--- config.mk ---
export PLATFORM = asap7
export DESIGN_NAME = term_ctrl_flat
export DESIGN_NICKNAME = d
export VERILOG_FILES = /design/src/rtl/term_ctrl_if.sv /design/src/rtl/term_ctrl.sv /design/src/flat_wrapper.sv
export SDC_FILE = /design/constraint.sdc
export NUM_CORES = 1
export LEC_CHECK = 0
export BUFFER_PORTS_ARGS = -buffer_cell BUFx2_ASAP7_75t_R
export CAP_MARGIN = 20
export CORE_UTILIZATION = 50
export CORNER = BC
export DETAILED_ROUTE_END_ITERATION = 8
export PLACE_DENSITY = 0.65
export RECOVER_POWER = 100
export SLEW_MARGIN = 20
export SYNTH_ARGS = -nofsm -noshare
export SYNTH_HDL_FRONTEND = slang
export SYNTH_SLANG_ARGS = --single-unit
--- constraint.sdc ---
# times in ps, capacitances in fF
create_clock -name clk100 -period 560 [get_ports clk100]
set_input_delay 112 -clock clk100 [delete_from_list [all_inputs] [get_ports clk100]]
set_output_delay 112 -clock clk100 [all_outputs]
set_load 1 [all_outputs]
--- src/rtl/term_ctrl_if.sv ---
// Bus between the terminal engine and its neighbours: rx byte strobe in,
// block write/copy requests out towards the text buffer, plus status.
interface term_ctrl_if #(
    parameter int ADDR_W = 11
);
    logic [7:0]        rx_data;
    logic              rx_valid;
    logic              overflow;
    logic [ADDR_W-1:0] cursor;
    logic              wr_start;
    logic [ADDR_W-1:0] wr_begin;
    logic [ADDR_W-1:0] wr_end;
    logic [7:0]        wr_data;
    logic [ADDR_W-1:0] wr_offset;
    logic              wr_complete;
    logic              busy;

    modport master (
        input  rx_data, rx_valid, wr_complete,
        output overflow, cursor, wr_start, wr_begin, wr_end, wr_data, wr_offset, busy
    );
    modport slave (
        output rx_data, rx_valid, wr_complete,
        input  overflow, cursor, wr_start, wr_begin, wr_end, wr_data, wr_offset, busy
    );
endinterface

--- src/rtl/term_ctrl.sv ---
// Terminal control engine: buffers rx bytes, parses control chars and CSI
// sequences, tracks the cursor and issues fill/copy requests to the text buffer.
module term_ctrl #(
    parameter int COLS       = 80,
    parameter int ROWS       = 25,
    parameter int FIFO_DEPTH = 16,
    parameter int TAB_W      = 8,
    localparam int ADDR_W    = $clog2(COLS*ROWS)
) (
    input logic          clk100,
    input logic          rst_n,
    term_ctrl_if.master  bus
);
    localparam int ROW_W     = $clog2(ROWS);
    localparam int COL_W     = $clog2(COLS);
    localparam int PTR_W     = $clog2(FIFO_DEPTH);
    localparam int CELLS     = COLS*ROWS;
    localparam int LAST_BASE = (ROWS-1)*COLS;

    typedef enum logic [1:0] {S_IDLE, S_WAIT, S_COPY} state_t;
    typedef enum logic [1:0] {P_DEF, P_ESC, P_CSI} pstate_t;

    state_t            r_state, w_state_next;
    pstate_t           r_pstate, w_pstate_next;
    logic [ROW_W-1:0]  r_row, w_row_next;
    logic [COL_W-1:0]  r_col, w_col_next;
    logic [7:0]        r_p0, w_p0_next, r_p1, w_p1_next;
    logic              r_idx, w_idx_next;
    logic              r_scroll_pend, w_pend_next;
    logic [ADDR_W-1:0] r_cursor;
    logic              r_wr_start, r_overflow;
    logic [ADDR_W-1:0] r_wr_begin, r_wr_end, r_wr_offset;
    logic [7:0]        r_wr_data;
    logic              w_issue;
    logic [ADDR_W-1:0] w_op_begin, w_op_end, w_op_offset;
    logic [7:0]        w_op_data;
    int                w_row_i, w_col_i, w_cur_i, w_n_i, w_acc_i;

    logic [7:0]        r_fifo [FIFO_DEPTH];
    logic [PTR_W:0]    r_wr_ptr, r_rd_ptr;
    logic              w_empty, w_full, w_push, w_pop, w_busy;
    logic [7:0]        w_byte;

    assign w_empty = (r_wr_ptr == r_rd_ptr);
    assign w_full  = (r_wr_ptr[PTR_W] != r_rd_ptr[PTR_W]) &&
                     (r_wr_ptr[PTR_W-1:0] == r_rd_ptr[PTR_W-1:0]);
    // A pop in the same cycle frees the slot, so a push into a full FIFO still lands.
    assign w_push  = bus.rx_valid && (!w_full || w_pop);
    assign w_byte  = r_fifo[r_rd_ptr[PTR_W-1:0]];

    always_ff @(posedge clk100) begin
        if (w_push) r_fifo[r_wr_ptr[PTR_W-1:0]] <= bus.rx_data;
    end

    always_ff @(posedge clk100 or negedge rst_n) begin
        if (!rst_n) r_state <= S_IDLE;
        else        r_state <= w_state_next;
    end

    always_comb begin
        w_state_next  = r_state;
        w_pstate_next = r_pstate;
        w_p0_next     = r_p0;
        w_p1_next     = r_p1;
        w_idx_next    = r_idx;
        w_pend_next   = r_scroll_pend;
        w_issue       = 1'b0;
        w_op_begin    = '0;
        w_op_end      = '0;
        w_op_data     = '0;
        w_op_offset   = '0;
        w_row_i       = int'(r_row);
        w_col_i       = int'(r_col);
        w_cur_i       = w_row_i*COLS + w_col_i;
        w_n_i         = (r_p0 == 8'd0) ? 1 : int'(r_p0);
        w_acc_i       = 0;
        case (r_state)
            S_IDLE: if (w_pop) begin
                case (r_pstate)
                    P_DEF: begin
                        case (w_byte)
                            8'h00, 8'h07: begin end
                            8'h08: if (w_col_i > 0) w_col_i = w_col_i - 1;
                            8'h09: begin
                                w_col_i = (w_col_i / TAB_W + 1) * TAB_W;
                                if (w_col_i > COLS-1) w_col_i = COLS-1;
                            end
                            8'h0A: begin
                                if (w_row_i == ROWS-1) begin
                                    w_issue      = 1'b1;
                                    w_op_end     = ADDR_W'(LAST_BASE);
                                    w_op_offset  = ADDR_W'(COLS);
                                    w_state_next = S_COPY;
                                end else begin
                                    w_row_i = w_row_i + 1;
                                end
                            end
                            8'h0D: w_col_i = 0;
                            8'h1B: w_pstate_next = P_ESC;
                            default: begin
                                w_issue      = 1'b1;
                                w_op_begin   = ADDR_W'(w_cur_i);
                                w_op_end     = ADDR_W'(w_cur_i + 1);
                                w_op_data    = w_byte;
                                w_state_next = S_WAIT;
                                // Wrapping off the last row defers the scroll until this fill completes.
                                if (w_col_i == COLS-1) begin
                                    w_col_i = 0;
                                    if (w_row_i == ROWS-1) w_pend_next = 1'b1;
                                    else                   w_row_i = w_row_i + 1;
                                end else begin
                                    w_col_i = w_col_i + 1;
                                end
                            end
                        endcase
                    end
                    P_ESC: begin
                        if (w_byte == 8'h5B) begin
                            w_pstate_next = P_CSI;
                            w_p0_next     = 8'd0;
                            w_p1_next     = 8'd0;
                            w_idx_next    = 1'b0;
                        end else begin
                            w_pstate_next = P_DEF;
                        end
                    end
                    P_CSI: begin
                        if (w_byte == 8'h1B) begin
                            w_pstate_next = P_ESC;
                        end else if (w_byte >= 8'h30 && w_byte <= 8'h39) begin
                            w_acc_i = (r_idx ? int'(r_p1) : int'(r_p0))*10 + int'(w_byte) - 48;
                            if (w_acc_i > 255) w_acc_i = 255;
                            if (r_idx) w_p1_next = 8'(w_acc_i);
                            else       w_p0_next = 8'(w_acc_i);
                        end else if (w_byte == 8'h3B) begin
                            w_idx_next = 1'b1;
                        end else if (w_byte >= 8'h40 && w_byte <= 8'h7E) begin
                            w_pstate_next = P_DEF;
                            case (w_byte)
                                8'h41: w_row_i = (w_row_i > w_n_i) ? w_row_i - w_n_i : 0;
                                8'h42: w_row_i = (w_row_i + w_n_i > ROWS-1) ? ROWS-1 : w_row_i + w_n_i;
                                8'h43: w_col_i = (w_col_i + w_n_i > COLS-1) ? COLS-1 : w_col_i + w_n_i;
                                8'h44: w_col_i = (w_col_i > w_n_i) ? w_col_i - w_n_i : 0;
                                8'h48, 8'h66: begin
                                    w_row_i = (w_n_i - 1 > ROWS-1) ? ROWS-1 : w_n_i - 1;
                                    w_col_i = ((r_p1 == 8'd0) ? 0 : int'(r_p1) - 1);
                                    if (w_col_i > COLS-1) w_col_i = COLS-1;
                                end
                                8'h4B: if (r_p0 <= 8'd2) begin
                                    w_issue      = 1'b1;
                                    w_state_next = S_WAIT;
                                    w_op_begin   = ADDR_W'((r_p0 == 8'd0) ? w_cur_i : w_row_i*COLS);
                                    w_op_end     = ADDR_W'((r_p0 == 8'd1) ? w_cur_i + 1 : w_row_i*COLS + COLS);
                                end
                                8'h4A: if (r_p0 <= 8'd2) begin
                                    w_issue      = 1'b1;
                                    w_state_next = S_WAIT;
                                    w_op_begin   = ADDR_W'((r_p0 == 8'd0) ? w_cur_i : 0);
                                    w_op_end     = ADDR_W'((r_p0 == 8'd1) ? w_cur_i + 1 : CELLS);
                                end
                                default: begin end
                            endcase
                        end
                    end
                    default: w_pstate_next = P_DEF;
                endcase
            end
            S_WAIT: if (bus.wr_complete) begin
                if (r_scroll_pend) begin
                    w_issue      = 1'b1;
                    w_op_end     = ADDR_W'(LAST_BASE);
                    w_op_offset  = ADDR_W'(COLS);
                    w_pend_next  = 1'b0;
                    w_state_next = S_COPY;
                end else begin
                    w_state_next = S_IDLE;
                end
            end
            S_COPY: if (bus.wr_complete) begin
                w_issue      = 1'b1;
                w_op_begin   = ADDR_W'(LAST_BASE);
                w_op_end     = ADDR_W'(CELLS);
                w_state_next = S_WAIT;
            end
            default: w_state_next = S_IDLE;
        endcase
        w_row_next = ROW_W'(w_row_i);
        w_col_next = COL_W'(w_col_i);
    end

    always_comb begin
        w_pop  = (r_state == S_IDLE) && !w_empty;
        w_busy = (r_state != S_IDLE) || !w_empty;
    end

    always_ff @(posedge clk100 or negedge rst_n) begin
        if (!rst_n) begin
            r_pstate      <= P_DEF;
            r_row         <= '0;
            r_col         <= '0;
            r_p0          <= '0;
            r_p1          <= '0;
            r_idx         <= 1'b0;
            r_scroll_pend <= 1'b0;
            r_cursor      <= '0;
            r_wr_start    <= 1'b0;
            r_wr_begin    <= '0;
            r_wr_end      <= '0;
            r_wr_data     <= '0;
            r_wr_offset   <= '0;
            r_overflow    <= 1'b0;
            r_wr_ptr      <= '0;
            r_rd_ptr      <= '0;
        end else begin
            r_pstate      <= w_pstate_next;
            r_row         <= w_row_next;
            r_col         <= w_col_next;
            r_p0          <= w_p0_next;
            r_p1          <= w_p1_next;
            r_idx         <= w_idx_next;
            r_scroll_pend <= w_pend_next;
            r_cursor      <= ADDR_W'(int'(r_row)*COLS + int'(r_col));
            r_wr_start    <= w_issue;
            if (w_issue) begin
                r_wr_begin  <= w_op_begin;
                r_wr_end    <= w_op_end;
                r_wr_data   <= w_op_data;
                r_wr_offset <= w_op_offset;
            end
            if (bus.rx_valid && w_full && !w_pop) r_overflow <= 1'b1;
            if (w_push) r_wr_ptr <= r_wr_ptr + 1'b1;
            if (w_pop)  r_rd_ptr <= r_rd_ptr + 1'b1;
        end
    end

    assign bus.overflow  = r_overflow;
    assign bus.cursor    = r_cursor;
    assign bus.wr_start  = r_wr_start;
    assign bus.wr_begin  = r_wr_begin;
    assign bus.wr_end    = r_wr_end;
    assign bus.wr_data   = r_wr_data;
    assign bus.wr_offset = r_wr_offset;
    assign bus.busy      = w_busy;
endmodule

--- src/flat_wrapper.sv ---
// flat-port wrapper written by rule: the top's interface ports become plain ports
module term_ctrl_flat 
#(
    parameter int COLS       = 80,
    parameter int ROWS       = 25,
    parameter int FIFO_DEPTH = 16,
    parameter int TAB_W      = 8,
    localparam int ADDR_W    = $clog2(COLS*ROWS)
)
  (clk100, rst_n, bus_rx_data, bus_rx_valid, bus_wr_complete, bus_overflow, bus_cursor, bus_wr_start, bus_wr_begin, bus_wr_end, bus_wr_data, bus_wr_offset, bus_busy);
  term_ctrl_if #(.ADDR_W(11)) bus_i ();
  input logic clk100;
  input logic rst_n;
  input wire logic [$bits(bus_i.rx_data)-1:0] bus_rx_data;
  input wire logic [$bits(bus_i.rx_valid)-1:0] bus_rx_valid;
  input wire logic [$bits(bus_i.wr_complete)-1:0] bus_wr_complete;
  output wire logic [$bits(bus_i.overflow)-1:0] bus_overflow;
  output wire logic [$bits(bus_i.cursor)-1:0] bus_cursor;
  output wire logic [$bits(bus_i.wr_start)-1:0] bus_wr_start;
  output wire logic [$bits(bus_i.wr_begin)-1:0] bus_wr_begin;
  output wire logic [$bits(bus_i.wr_end)-1:0] bus_wr_end;
  output wire logic [$bits(bus_i.wr_data)-1:0] bus_wr_data;
  output wire logic [$bits(bus_i.wr_offset)-1:0] bus_wr_offset;
  output wire logic [$bits(bus_i.busy)-1:0] bus_busy;
  assign bus_i.rx_data = bus_rx_data;
  assign bus_i.rx_valid = bus_rx_valid;
  assign bus_i.wr_complete = bus_wr_complete;
  assign bus_overflow = bus_i.overflow;
  assign bus_cursor = bus_i.cursor;
  assign bus_wr_start = bus_i.wr_start;
  assign bus_wr_begin = bus_i.wr_begin;
  assign bus_wr_end = bus_i.wr_end;
  assign bus_wr_data = bus_i.wr_data;
  assign bus_wr_offset = bus_i.wr_offset;
  assign bus_busy = bus_i.busy;
  term_ctrl #(.COLS(COLS), .ROWS(ROWS), .FIFO_DEPTH(FIFO_DEPTH), .TAB_W(TAB_W)) u_core (.clk100(clk100), .rst_n(rst_n), .bus(bus_i));
endmodule
# --- After elaboration in Yosys (flattened, before gate mapping) ---
# Memory sizes are Yosys's and may differ from the RTL's.
# Cells that the tools add are included.
totals:
  register_bits: 98
  in_bits: 12
  n_memories: 1
  elab_cells: 275
  ramBits: 128
classes:
  eq_ne: 61
  mux: 129
  n_addsub: 17
  multipliers: 2
  magnitude_cmp: 14
  n_reduce_logical: 34
memory_table:
  columns: ["memory", "words", "width", "rd", "rd_ports_with_merged_regs", "wr", "line_no", "source"]
  rows:
  - ["u_core.r_fifo", 16, 8, 1, 0, 1, "term_ctrl.sv:39", "logic [7:0] r_fifo [FIFO_DEPTH];"]
op_table:
  columns: ["operator", "count"]
  rows:
  - ["$mux W11", 28]
  - ["$pmux W11 S2", 7]
  - ["$mux W8", 14]
  - ["$mux W7", 12]
  - ["$eq A8 B7 Y1 const B", 9]
  - ["$gt A32 B6 Y1 const B", 2]
  - ["$gt A32 B8 Y1 const B", 2]
  - ["$mux W5", 9]
  - ["$mux W2", 17]
  - ["$pmux W11 S3", 1]
  - ["$add A32 B9 Y32", 1]
  - ["$eq A8 B4 Y1 const B", 4]
  - ["$gt A32 B9 Y1 const B", 1]
  - ["$mul A32 B4 Y31 const B", 1]
  - ["$mux W32", 1]
  - ["$pmux W8 S2", 2]
  - ["$sub A32 B7 Y32 const B", 1]
  - ["$pmux W7 S4", 1]
  - ["$reduce_and A7 Y1", 4]
  - ["$logic_not A8 Y1", 3]
  - ["$mux W1", 23]
  - ["$pmux W7 S3", 1]
  - ["$ne A2 B2 Y1 const B", 10]
  - ["$pmux W5 S2", 2]
  - ["57 further kinds", 101]

# --- Depth between registers and ports, before layout ---
# Gate-level depths: netlist (run 1).
depth:
  depth_word: 13
  mapped_depth: 21
  depth_no_buf: 19

# --- Least setup slack after synthesis (run 1) ---
# OpenSTA, ideal clock, no wires.
synth_timing:
  kind: "flip-flop to flip-flop"
  startpoint: "reg u_core.r_idx"
  endpoint: "reg u_core.r_p0[0]"
  setup_time_ps: 14.9
  required_time_ps: 545.1
  synth_period_minus_slack_ps: 495.1
  t_arrival_ps: 480.2
  stages_incl_launch_ff: 21
  slack_ps: 64.9
  path_buffers: 2
  path_cell_list: "DFFASRHQNx1 -> INVx2 -> BUFx3 -> AOI21x1 -> NAND2x1 -> FAx1 -> INVx1 -> NAND2x1 -> AO21x1 -> AND4x1 -> AND3x1 -> XOR2x2 -> AND4x1 -> OA31x2 -> OAI22x1 -> OR3x1 -> AND2x2 -> AO22x2 -> AO21x1 -> BUFx6f -> NAND2x2"
synth_between:
  elab_chain_cells: 10
synth_rtl:
  columns: ["element", "line_no", "source"]
  rows:
  - ["from (decl)", "term_ctrl.sv:28", "logic r_idx, w_idx_next;"]
  - ["from (signal assigned)", "term_ctrl.sv:220", "r_idx <= w_idx_next;"]
  - ["$mux W8", "term_ctrl.sv:131", "w_acc_i = (r_idx ? int'(r_p1) : int'(r_p0))*10 + int'(w_byte) - 48;"]
  - ["$mul A32 B4 Y31", "term_ctrl.sv:131", null]
  - ["$add A32 B9 Y32", "term_ctrl.sv:131", null]
  - ["$sub A32 B7 Y32", "term_ctrl.sv:131", null]
  - ["$gt A32 B9 Y1", "term_ctrl.sv:132", "if (w_acc_i > 255) w_acc_i = 255;"]
  - ["$mux W8", "term_ctrl.sv:132", null]
  - ["$mux W8", "term_ctrl.sv:133", "if (r_idx) w_p1_next = 8'(w_acc_i);"]
  - ["$mux W8", "term_ctrl.sv:130", "end else if (w_byte >= 8'h30 && w_byte <= 8'h39) begin"]
  - ["$mux W8", "term_ctrl.sv:128", "if (w_byte == 8'h1B) begin"]
  - ["$pmux W8 S2", "term_ctrl.sv:79", "case (r_pstate)"]
  - ["to (signal assigned)", "term_ctrl.sv:218", "r_p0 <= w_p0_next;"]
  - ["to (decl)", "term_ctrl.sv:27", "logic [7:0] r_p0, w_p0_next, r_p1, w_p1_next;"]
# Parallel ways exist; a longest one is shown, timed or not. The select of a mux whose other input is x is not followed.
# A chain may end at the register's enable or synchronous reset.

# --- Worst setup path after layout (run 1) ---
layout_timing:
  startpoint: "reg u_core.r_rd_ptr[0]"
  endpoint: "reg u_core.r_p0[5]"
layout_between:
  elab_chain_cells: 9
layout_rtl:
  columns: ["element", "line_no", "source"]
  rows:
  - ["from (decl)", "term_ctrl.sv:40", "logic [PTR_W:0] r_wr_ptr, r_rd_ptr;"]
  - ["from (signal assigned)", "term_ctrl.sv:232", "if (w_pop) r_rd_ptr <= r_rd_ptr + 1'b1;"]
  - ["$mem_v2 Z16 W8", null, null]
  - ["$add A32 B9 Y32", "term_ctrl.sv:131", null]
  - ["$sub A32 B7 Y32", "term_ctrl.sv:131", null]
  - ["$gt A32 B9 Y1", "term_ctrl.sv:132", null]
  - ["$mux W8", "term_ctrl.sv:132", null]
  - ["$mux W8", "term_ctrl.sv:133", null]
  - ["$mux W8", "term_ctrl.sv:130", null]
  - ["$mux W8", "term_ctrl.sv:128", null]
  - ["$pmux W8 S2", "term_ctrl.sv:79", null]
# Parallel ways exist; a longest one is shown, timed or not. The select of a mux whose other input is x is not followed.

==> flow_metrics.py, run 1 <==
metrics = {
    "power": {
        "clkPwrFrac": 0.117,
        "netSwitchingPower_mw": 1.74,
        "pwr_density_cell_mw_per_mm2": 18700,
        "p_total_mw": 4.27,
        "seqPwrFrac": 0.291,
        "combPwrFrac": 0.593,
        "ir_drop_uv": 5350,
        "p_int_mw": 2.53,
        "power.share.switching": 0.407,
        "leakagePower_nw": 140,
    },
    "synthesis": {
        "yosysUniqueCellTypes": 56,
        "ys_warn_count": 1,
        "yosysSeqAreaShare": 0.325,
        "postSynth.asyncResetShare": 0.407,
        "synth_area_leader_cell": "DFFHQNx1",
        "yosys_register_bits": 216,
        "synth.most_common_cell": "AO21x1",
        "ys_top_cells_by_area": "DFFHQNx1 (17%), DFFASRHQNx1 (15%), AO21x1 (9.2%)",
        "synth_commonest_cells": "AO21x1 (229), NOR2x1 (174), INVx1 (158)",
        "netlist_area_sq_um": 217,
        "synth.top_cell.area_share": 0.172,
        "syn_inst": 1721,
        "syn_area_per_cell_sq_um": 0.126,
        "synth_ff_type": "DFFHQNx1",
    },
    "floorplanning": {
        "die_w_microns": 22.8,
        "coreArea_sq_um": 427,
        "die_area_sq_um": 522,
        "rows": 76,
        "io_pins": 67,
        "start_util": 0.509,
        "dieHeight_microns": 22.8,
    },
    "worst_hold_path": {
        "min_path_type": "primary input to async pin",
    },
    "clock_tree": {
        "cts_tree": "built",
        "post_cts_resized": 0,
        "h-tree-depth": 1,
        "cts_buffers": 26,
        "clock_sink_count": 216,
        "cts_buffer_depth": 3,
        "clkTransAtPathRegs_ps": 12,
        "cts_hold_buf": 0,
        "insertion_delay_ps": 78,
        "clock_tree.root_cell": "BUFx4",
    },
    "finish": {
        "finalNonFillerCells": 1981,
        "drive_gt1_frac": 0.301,
        "area_growth_pct": 5.35,
        "fin_nets": 1838,
        "diodes": 0,
        "fillerInstances": 2317,
    },
    "worst_setup_path": {
        "critPathKind": "flip-flop to flip-flop",
        "worstPathMaxFanout": 54,
        "reg2reg_from": "u_core.r_rd_ptr[0]$_DFFE_PN0P_",
        "end_kind": "flip-flop",
        "r2r_end": "u_core.r_p0[5]$_DFFE_PN0P_",
        "r2r_slack_ps": 15,
        "crit_required_ps": 619,
        "r2r_cells": 16,
        "crit_arrival_ps": 604,
        "crit_path_start_kind": "flip-flop",
    },
    "drt": {
        "wl_mm": 4.82,
        "drc": 0,
        "drt-pass1-iter-count": 4,
        "dr.first_iter.drc_count": 422,
        "ant_nets": 0,
        "post_drt_via_cell_ratio": 7.84,
        "dr_total_vias": 15500,
        "wl_per_cell_microns": 2.43,
    },
    "global_routing": {
        "grt_busiest_layer": "M2",
        "grt_use_total": 0.109,
        "grt_first_pass_wirelength_mm": 7.45,
        "m3_usage": 0.242,
        "grt_max_degree": 65,
        "overflow": 0,
        "grt_pass1_vias": 13900,
        "m4_usage": 0.0162,
        "use_m2": 0.243,
    },
    "timing": {
        "grt_setup_unrepaired": "no",
        "final_max_slew_viol_count": 0,
        "finalCritPeriodShare": 0.972,
        "max_freq_mhz": 1840,
        "relSlewSlack": 0.454,
        "min_period_ps": 545,
        "clock_skew_ps": 6.64,
        "hold_viol": 0,
        "tightest_slew_ps": 175,
        "setup_ws_ps": 15.5,
        "setup_tns_ps": 0,
        "setup_viol": 0,
    },
    "run_status": {
        "status": "finished, final reports clean",
    },
    "placement": {
        "placed_cells": 1930,
        "place_congestion": 0.617,
        "dpl_worst_slack_ps": 1.92,
        "io_buffers": 57,
        "dp_hpwl_mm": 3.53,
    },
    "job": {
        "max_cap_violations": 0,
    },
}
-- routing by layer --
| metal | vias up | part of all wire | routed length (microns) |
|---|---|---|---|
| M7 | - | 0 | 0 |
| M6 | 0 | 0 | 0 |
| M4 | 141 | 0.067 | 322 |
| M1 | 5891 | - | - |
| M3 | 777 | 0.53 | 2560 |
| M2 | 8731 | 0.37 | 1800 |
| M5 | 0 | 0.029 | 140 |
-- cell usage in the layout (no fill, tap or decap), types with 30 or more instances in the layout --
cell / instances
AND3x1: 51
OR3x1: 59
AO21x1: 229
INVx1: 162
DFFASRHQNx1: 88
BUFx2: 71
OA21x2: 71
AND2x2: 102
TIEHIx1: 88
NAND2x1: 98
OAI21x1: 30
XNOR2x2: 62
OA211x2: 64
DFFHQNx1: 128
NOR2x1: 174
-- sequential cells by signal (all words and copies together), names as in the netlist --
register and cells:
u_core.r_fifo 128, u_core.bus.cursor 11, u_core.bus.wr_begin 11, u_core.bus.wr_end 11, u_core.bus.wr_data 8, u_core.r_p0 8
u_core.r_p1 8, u_core.r_col 7, u_core.r_rd_ptr 5, u_core.r_row 5, u_core.r_wr_ptr 5, u_core.r_pstate 2
u_core.r_state 2, u_core.bus.overflow 1, u_core.bus.wr_offset 1, u_core.bus.wr_start 1, u_core.r_idx 1, u_core.r_scroll_pend 1
-- critical path: stages, from the launching register on --
cell and delay, ps:
DFFASRHQNx1 55, BUFx6f 26, OA211x2 58, AO21x1 17, AO21x1 22, OR2x2 33, XNOR2x2 27, FAx1 29
MAJx2 26, MAJx2 20, AND2x2 16, OAI22x1 14, OR3x1 27, AND2x2 17, AO22x2 18, AO21x1 57
NAND2x2 23
-- power groups by stage --
| stage | registers, mW | clock network (mW) | logic, mW |
|---|---|---|---|
| floorplan | 1.20 | 0 | 2.34 |
| global placement | 1.26 | 0 | 2.51 |
| detailed placement | 1.26 | 0 | 2.52 |
| CTS | 1.24 | 0.505 | 2.53 |
| global route | 1.26 | 0.525 | 2.64 |
| finish | 1.24 | 0.499 | 2.53 |
-- worst max-delay path by stage --
stage	startpoint	end	slack (ps)	cells after the start
3_5_place_dp	u_core.r_idx$_DFFE_PN0P_	u_core.r_p0[0]$_DFFE_PN0P_	2	19
5_1_grt	u_core.r_idx$_DFFE_PN0P_	u_core.r_p0[3]$_DFFE_PN0P_	5	19
6_report	u_core.r_rd_ptr[0]$_DFFE_PN0P_	u_core.r_p0[5]$_DFFE_PN0P_	15	16
4_1_cts	u_core.r_idx$_DFFE_PN0P_	u_core.r_p0[6]$_DFFE_PN0P_	0.03	19
2_1_floorplan	u_core.r_idx$_DFFE_PN0P_	u_core.r_p0[0]$_DFFE_PN0P_	65	20
3_3_place_gp	u_core.r_idx$_DFFE_PN0P_	u_core.r_p0[3]$_DFFE_PN0P_	11	19
-- timing repair --
item                                    in CTS  in global routing
endpoints found under the setup margin       5                 16
setup buffers                                0                  2
gates cloned                                 0                  0
pin swaps                                    1                  1
-- kinds of logic (layout without fill, tap and decap cells) --
logic type	Yosys count	after routing	share of synthesized area
AOI/OAI and AO/OA	507	507	0.251
xor gates and xnor gates	86	86	0.0637
adders and majority gates	37	37	0.0277
buffers and inverters	283	296	0.0806
DFF	216	216	0.325
other	2	97	0.000402
and+or+nand+nor	590	590	0.252
-- layout make-up --
cell class	count	area [sq um]	area share
Clock inverter	5	0.598	0.00261
Tie cell	97	4.24	0.0185
Clock buffer	42	6.20	0.0271
Timing Repair Buffer	84	6.55	0.0286
Sequential cell	216	70.7	0.309
Multi-Input combinational cell	1220	129	0.563
Tap cell	152	4.43	0.0194
Inverter	165	7.35	0.0321
-- metrics by stage --
| step | hold WS [ps] | instance area [sq um] | utilization |
|---|---|---|---|
| after global placement | 36.9 | 222 | 0.521 |
| after CTS | 37.6 | 229 | 0.537 |
| after floorplan | 35.8 | 221 | - |
| final | 25.6 | 229 | 0.537 |
| after global routing | 18.6 | 229 | 0.537 |
| after detailed placement | 37.4 | 222 | 0.521 |
No activity file was read; power rests on OpenSTA's default activity.
==> run 2: changes to the inputs <==
Clock period 560 ps to 630 ps, I/O delays scaled along.
==> run 2 against run 1 <==
Non-clock buffer count is 16 lower. Critical path depth grew 3. Sequential share of layout area grew 0.14 points. Routed wire length fell by 0.15%. Fmax is 6.7% lower. Via count down 1.3%. Largest power group unchanged. Utilization decreased by 0.24 points. First-iteration DRC count down 17%. Combinational power fell by 12%. Worst setup slack better by 31 ps. Largest cell class unchanged. Power shrank 11%. Global-route usage decreased by 0.090 points. Critical endpoint unchanged.
==> flow_metrics.py, run 2 (same netlist as run 1, synthesis figures left out) <==
metrics = {
    "clock_tree": {
        "cts_hold_buf": 0,
        "clkTransAtPathRegs_ps": 14,
        "post_cts_resized": 0,
        "clock_sink_count": 216,
        "insertion_delay_ps": 77,
        "cts_buffer_depth": 3,
        "cts_setup_buffers": 0,
        "cts_tree": "built",
        "cts_buffers": 27,
        "h-tree-depth": 1,
        "clock_tree.root_cell": "BUFx4",
    },
    "finish": {
        "largest_reg_flops": 128,
        "fillerInstances": 2234,
        "final_common_cell": "AO21x1",
        "multi_input_area_sq_um": 129,
        "mostFrequentLayoutCells": "AO21x1 (229), NOR2x1 (174), INVx1 (161), DFFHQNx1 (128), AND2x2 (102)",
        "area_growth_pct": 4.88,
        "finalNonFillerCells": 1962,
        "diodes": 0,
        "fin_nets": 1823,
        "seq_area_sq_um": 70.7,
        "drive_gt1_frac": 0.294,
    },
    "power": {
        "netSwitchingPower_mw": 1.54,
        "pwr_density_cell_mw_per_mm2": 16800,
        "combPwrFrac": 0.585,
        "clkPwrFrac": 0.125,
        "leakagePower_nw": 139,
        "p_total_mw": 3.82,
        "seqPwrFrac": 0.290,
        "p_int_mw": 2.28,
        "power.share.switching": 0.403,
        "ir_drop_uv": 4880,
    },
    "global_routing": {
        "use_m2": 0.242,
        "m3_usage": 0.239,
        "grt_use_total": 0.108,
        "grt_busiest_layer": "M2",
        "grt_pass1_vias": 13600,
        "grt_max_degree": 59,
        "m4_usage": 0.0165,
        "overflow": 0,
        "grt_first_pass_wirelength_mm": 7.35,
    },
    "floorplanning": {
        "die_area_sq_um": 522,
        "dieHeight_microns": 22.8,
        "start_util": 0.509,
        "io_pins": 67,
        "coreArea_sq_um": 427,
        "rows": 76,
        "die_w_microns": 22.8,
    },
    "drt": {
        "route.m3.wl_mm": 2.55,
        "ant_nets": 0,
        "post_drt_via_cell_ratio": 7.81,
        "dr.first_iter.drc_count": 352,
        "drt-pass1-iter-count": 4,
        "wl_mm": 4.81,
        "m4RoutedLength_microns": 306,
        "dr_total_vias": 15300,
        "drc": 0,
        "wl_m2_mm": 1.81,
        "wl_per_cell_microns": 2.45,
    },
    "timing": {
        "clock_skew_ps": 6.74,
        "hold_viol": 0,
        "tightest_slew_ps": 177,
        "setup_viol": 0,
        "final_max_slew_viol_count": 0,
        "max_freq_mhz": 1710,
        "grt_setup_unrepaired": "no",
        "finalCritPeriodShare": 0.926,
        "min_period_ps": 583,
        "setup_tns_ps": 0,
        "relSlewSlack": 0.448,
    },
    "run_status": {
        "status": "finished, final reports clean",
    },
    "worst_setup_path": {
        "end_kind": "flip-flop",
        "path_delay_family": "simple AND/OR/NAND/NOR gates",
        "critPathKind": "flip-flop to flip-flop",
        "path_cells": "INVx2 -> AOI21x1 -> INVx1 -> FAx1 -> BUFx2 -> INVx1 -> NAND2x1 -> AO21x1 -> AND4x1 -> AND3x1 -> XOR2x2 -> AND4x1 -> OA31x2 -> OAI22x1 -> OR3x1 -> AND2x2 -> AO22x1 -> AO21x1 -> NAND2x2",
        "crit_slowest_cell": "DFFASRHQNx1",
        "critPathMaxStageDelay_ps": 70,
        "crit_buf_inv": 4,
        "crit_required_ps": 690,
        "crit_arrival_ps": 644,
        "crit_path_start_kind": "flip-flop",
        "worstPathMaxFanout": 15,
    },
    "worst_hold_path": {
        "min_path_type": "flip-flop to flip-flop",
    },
    "placement": {
        "dp_hpwl_mm": 3.56,
        "placed_cells": 1917,
        "io_buffers": 57,
        "place_congestion": 0.606,
    },
    "job": {
        "max_cap_violations": 0,
    },
}
==> run 2: changes by cell type in the layout (fill, tap and decap cells not counted), sizes merged <==
cell / change
BUF: -16
INV: -2
CKINVDC: -1
==> run 2: path summary, 6_finish.rpt <==
check	slack (ps)	end	from	depth (start not counted)
setup / recovery	47	u_core.r_p0[5]$_DFFE_PN0P_	u_core.r_idx$_DFFE_PN0P_	19
hold / removal	38	u_core.bus.overflow$_DFFE_PN0P_	u_core.bus.overflow$_DFFE_PN0P_	1
setup reg to reg	47	u_core.r_p0[5]$_DFFE_PN0P_	u_core.r_idx$_DFFE_PN0P_	19
hold reg to reg	38	u_core.bus.overflow$_DFFE_PN0P_	u_core.bus.overflow$_DFFE_PN0P_	1
max in group asynchronous	442	u_core.r_p0[5]$_DFFE_PN0P_	rst_n	2
min in group asynchronous	66	u_core.bus.overflow$_DFFE_PN0P_	rst_n	1
==> run 2: layout make-up <==
type	instances	share of cell area
multi-input cells	1220	0.566
flip-flops and latches	216	0.310
inverters	165	0.0322
clock buffers	42	0.0304
repair buffers	68	0.0228
well taps	152	0.0194
tie cells	97	0.0186
clock inverters	2	0.000832
==> run 2: through the flow <==
stage                     cell area (sq um)  setup WS, ps  hold slack [ps]   util
after CTS                               228          25.5             37.9  0.535
after global placement                  221          39.7             37.0  0.518
after global routing                    228          25.7             38.5  0.534
final                                   228          46.6             37.8  0.534
after floorplan                         221           135             35.8      -
after detailed placement                221          28.4             37.6  0.518
==> run 2: routing by layer <==
| layer | vias up | share of wire |
|---|---|---|
| M1 | 5858 | - |
| M2 | 8640 | 0.38 |
| M3 | 712 | 0.53 |
| M4 | 121 | 0.064 |
| M5 | 0 | 0.030 |
| M6 | 0 | 0 |
| M7 | - | 0 |
==> run 2: power by group through the flow <==
stage               combinational [mW]  sequential, mW  clock (mW)
finish                            2.23            1.11       0.477
global route                      2.32            1.12       0.498
CTS                               2.23            1.11       0.481
detailed placement                2.23            1.12           0
global placement                  2.22            1.12           0
floorplan                         2.08            1.07           0
==> run 3: changes to the inputs <==
Settings changed: ABC_AREA set to 1, CTS_BUF_LIST set to BUFx2_ASAP7_75t_R BUFx4_ASAP7_75t_R BUFx8_ASAP7_75t_R.
==> run 3 against run 2 <==
Register-to-register slack better by 27 ps. Power increased by 33%. Synthesized area grew 11%. Critical endpoint is now u_core.bus.wr_begin[5]$_DFFE_PN0P_. Highest routed layer unchanged.
==> flow_metrics.py, run 3 <==
metrics = {
    "synthesis": {
        "synth_commonest_cells": "NOR2x1 (263), INVx1 (249), NAND2x1 (230)",
        "ys_warn_count": 1,
        "ys_top_cells_by_area": "DFFHQNx1 (16%), DFFASRHQNx1 (14%), NOR2x1 (9.6%)",
        "synth_ff_type": "DFFHQNx1",
        "syn_inst": 1961,
        "synth.most_common_cell": "NOR2x1",
        "netlist_area_sq_um": 240,
        "yosysUniqueCellTypes": 53,
        "yosysSeqAreaShare": 0.294,
        "synth_area_leader_cell": "DFFHQNx1",
        "yosys_register_bits": 216,
        "syn_area_per_cell_sq_um": 0.123,
        "synth.top_cell.area_share": 0.155,
        "postSynth.asyncResetShare": 0.407,
    },
    "worst_setup_path": {
        "worstPathMaxFanout": 54,
        "crit_buf_inv": 2,
        "crit_slowest_cell": "DFFASRHQNx1",
        "r2r_slack_ps": 73,
        "crit_top_cell": "AND2x2",
        "path_delay_family": "simple AND/OR/NAND/NOR gates",
        "reg2reg_from": "u_core.r_rd_ptr[0]$_DFFE_PN0P_",
        "critPathMaxStageDelay_ps": 94,
        "crit_arrival_ps": 604,
        "crit_required_ps": 677,
        "critPathKind": "flip-flop to flip-flop",
        "end_kind": "flip-flop",
        "crit_path_start_kind": "flip-flop",
        "r2r_end": "u_core.bus.wr_begin[5]$_DFFE_PN0P_",
        "r2r_cells": 16,
        "path_cells": "BUFx6f -> NOR2x1 -> OAI21x1 -> AOI21x1 -> OAI21x1 -> AND2x2 -> AND2x2 -> AND2x2 -> NAND2x1 -> NOR2x1 -> INVx1 -> NAND2x1 -> NOR2x2 -> NOR2x2 -> NAND2x2 -> OAI22x1",
    },
    "floorplanning": {
        "io_pins": 67,
        "start_util": 0.509,
        "rows": 80,
        "dieHeight_microns": 23.9,
        "coreArea_sq_um": 472,
        "die_w_microns": 23.9,
        "die_area_sq_um": 573,
    },
    "timing": {
        "finalCritPeriodShare": 0.884,
        "hold_viol": 0,
        "final_max_slew_viol_count": 0,
        "setup_viol": 0,
        "relSlewSlack": 0.309,
        "setup_tns_ps": 0,
        "grt_setup_unrepaired": "no",
        "setup_ws_ps": 73.2,
        "max_freq_mhz": 1800,
        "tightest_slew_ps": 221,
        "min_period_ps": 557,
        "clock_skew_ps": 6.52,
    },
    "placement": {
        "dpl_worst_slack_ps": 115,
        "io_buffers": 57,
        "place_congestion": 0.615,
        "dp_hpwl_mm": 3.78,
    },
    "clock_tree": {
        "insertion_delay_ps": 66,
        "cts_buffer_depth": 3,
        "h-tree-depth": 1,
        "cts_setup_buffers": 0,
        "clkTransAtPathRegs_ps": 12,
        "clock_tree.root_cell": "BUFx8",
        "cts_buffers": 27,
        "cts_hold_buf": 0,
        "cts_tree": "built",
        "clock_sink_count": 216,
        "post_cts_resized": 0,
    },
    "worst_hold_path": {
        "min_path_type": "flip-flop to flip-flop",
        "holdPathEnd": "u_core.bus.wr_end[2]$_DFFE_PN0P_",
        "whs_path_depth": 1,
        "hp-start": "u_core.bus.wr_end[2]$_DFFE_PN0P_",
    },
    "global_routing": {
        "grt_max_degree": 57,
        "grt_first_pass_wirelength_mm": 7.89,
        "grt_use_total": 0.106,
        "overflow": 0,
        "grt_pass1_vias": 14900,
    },
    "drt": {
        "drt-pass1-iter-count": 4,
        "ant_nets": 0,
        "wl_per_cell_microns": 2.24,
        "dr.first_iter.drc_count": 259,
        "wl_mm": 5.03,
        "post_drt_via_cell_ratio": 7.33,
        "dr_total_vias": 16400,
        "drc": 0,
    },
    "finish": {
        "area_growth_pct": 4.48,
        "mostFrequentLayoutCells": "NOR2x1 (266), INVx1 (251), NAND2x1 (231), OAI21x1 (162), AOI21x1 (130)",
        "largest_reg_flops": 128,
        "final_common_cell": "NOR2x1",
        "fin_util": 0.532,
        "diodes": 0,
        "fin_nets": 2086,
        "drive_gt1_frac": 0.213,
    },
    "run_status": {
        "status": "finished, final reports clean",
    },
    "power": {
        "leakagePower_nw": 144,
        "ir_drop_uv": 8540,
        "p_total_mw": 5.07,
        "pwr_density_cell_mw_per_mm2": 20200,
    },
    "job": {
        "max_cap_violations": 0,
    },
}
==> run 3: changes by cell type after synthesis, sizes merged, moves of 62 or more <==
| cell | change |
|---|---|
| OAI21 | +132 |
| NAND2 | +124 |
| NOR2 | +112 |
| AO21 | -108 |
| INV | +102 |
| AOI21 | +101 |
| OA211 | -62 |
==> run 3: logic make-up (layout without fill, tap and decap cells) <==
group                      Yosys count  in the layout  share of synthesized area
AOI/OAI and AO/OA                  581            581                      0.266
xor gates and xnor gates            89             89                     0.0595
adders and majority gates           22             22                     0.0169
buffers and inverters              361            384                     0.0909
DFF                                216            216                      0.294
other                                2             97                   0.000364
and+or+nand+nor                    690            690                      0.272
==> run 3: how the worst max path moves through the flow <==
stage / start / to / cells past startpoint
global placement: u_core.r_rd_ptr[0]$_DFFE_PN0P_ / u_core.bus.wr_begin[9]$_DFFE_PN0P_ / 18
finish: u_core.r_rd_ptr[0]$_DFFE_PN0P_ / u_core.bus.wr_begin[5]$_DFFE_PN0P_ / 16
detailed placement: u_core.r_rd_ptr[0]$_DFFE_PN0P_ / u_core.bus.wr_begin[8]$_DFFE_PN0P_ / 18
global route: u_core.r_rd_ptr[0]$_DFFE_PN0P_ / u_core.bus.wr_begin[5]$_DFFE_PN0P_ / 16
CTS: u_core.r_rd_ptr[0]$_DFFE_PN0P_ / u_core.bus.wr_begin[8]$_DFFE_PN0P_ / 18
floorplan: u_core.r_p0[1]$_DFFE_PN0P_ / u_core.r_col[0]$_DFFE_PN0P_ / 21
==> run 3: layout make-up <==
cell class                      count  area [sq um]
Tie cell                           97          4.24
Tap cell                          160          4.67
Inverter                          267          12.1
Clock inverter                      5         0.335
Multi-Input combinational cell   1382           147
Clock buffer                       45          6.65
Fill cell                        2564           221
Timing Repair Buffer               67          5.19
Sequential cell                   216          70.7
==> run 3: per-stage QoR <==
step | cell area [sq um] | std cells | hold slack [ps]
CTS | 252 | 2239 | 38.2
global route | 251 | 2239 | 39.1
detailed placement | 245 | 2189 | 37.9
global placement | 245 | 2189 | 37.5
finish | 251 | 2239 | 37.7
floorplan | 245 | 2056 | 36.2
==> run 3: per-layer routing <==
layer	track usage	wire [microns]
M4	0.0149	356
M6	0	0
M7	0	0
M5	0.0120	84
M2	0.258	2010
M3	0.230	2570
==> run 3: where the power goes <==
part / internal [mW] / switching, mW / leakage (nW)
clock: 0.262 / 0.194 / 5.76
combinational: 1.45 / 2.04 / 110
sequential: 0.909 / 0.219 / 28.6
total: 2.62 / 2.45 / 144
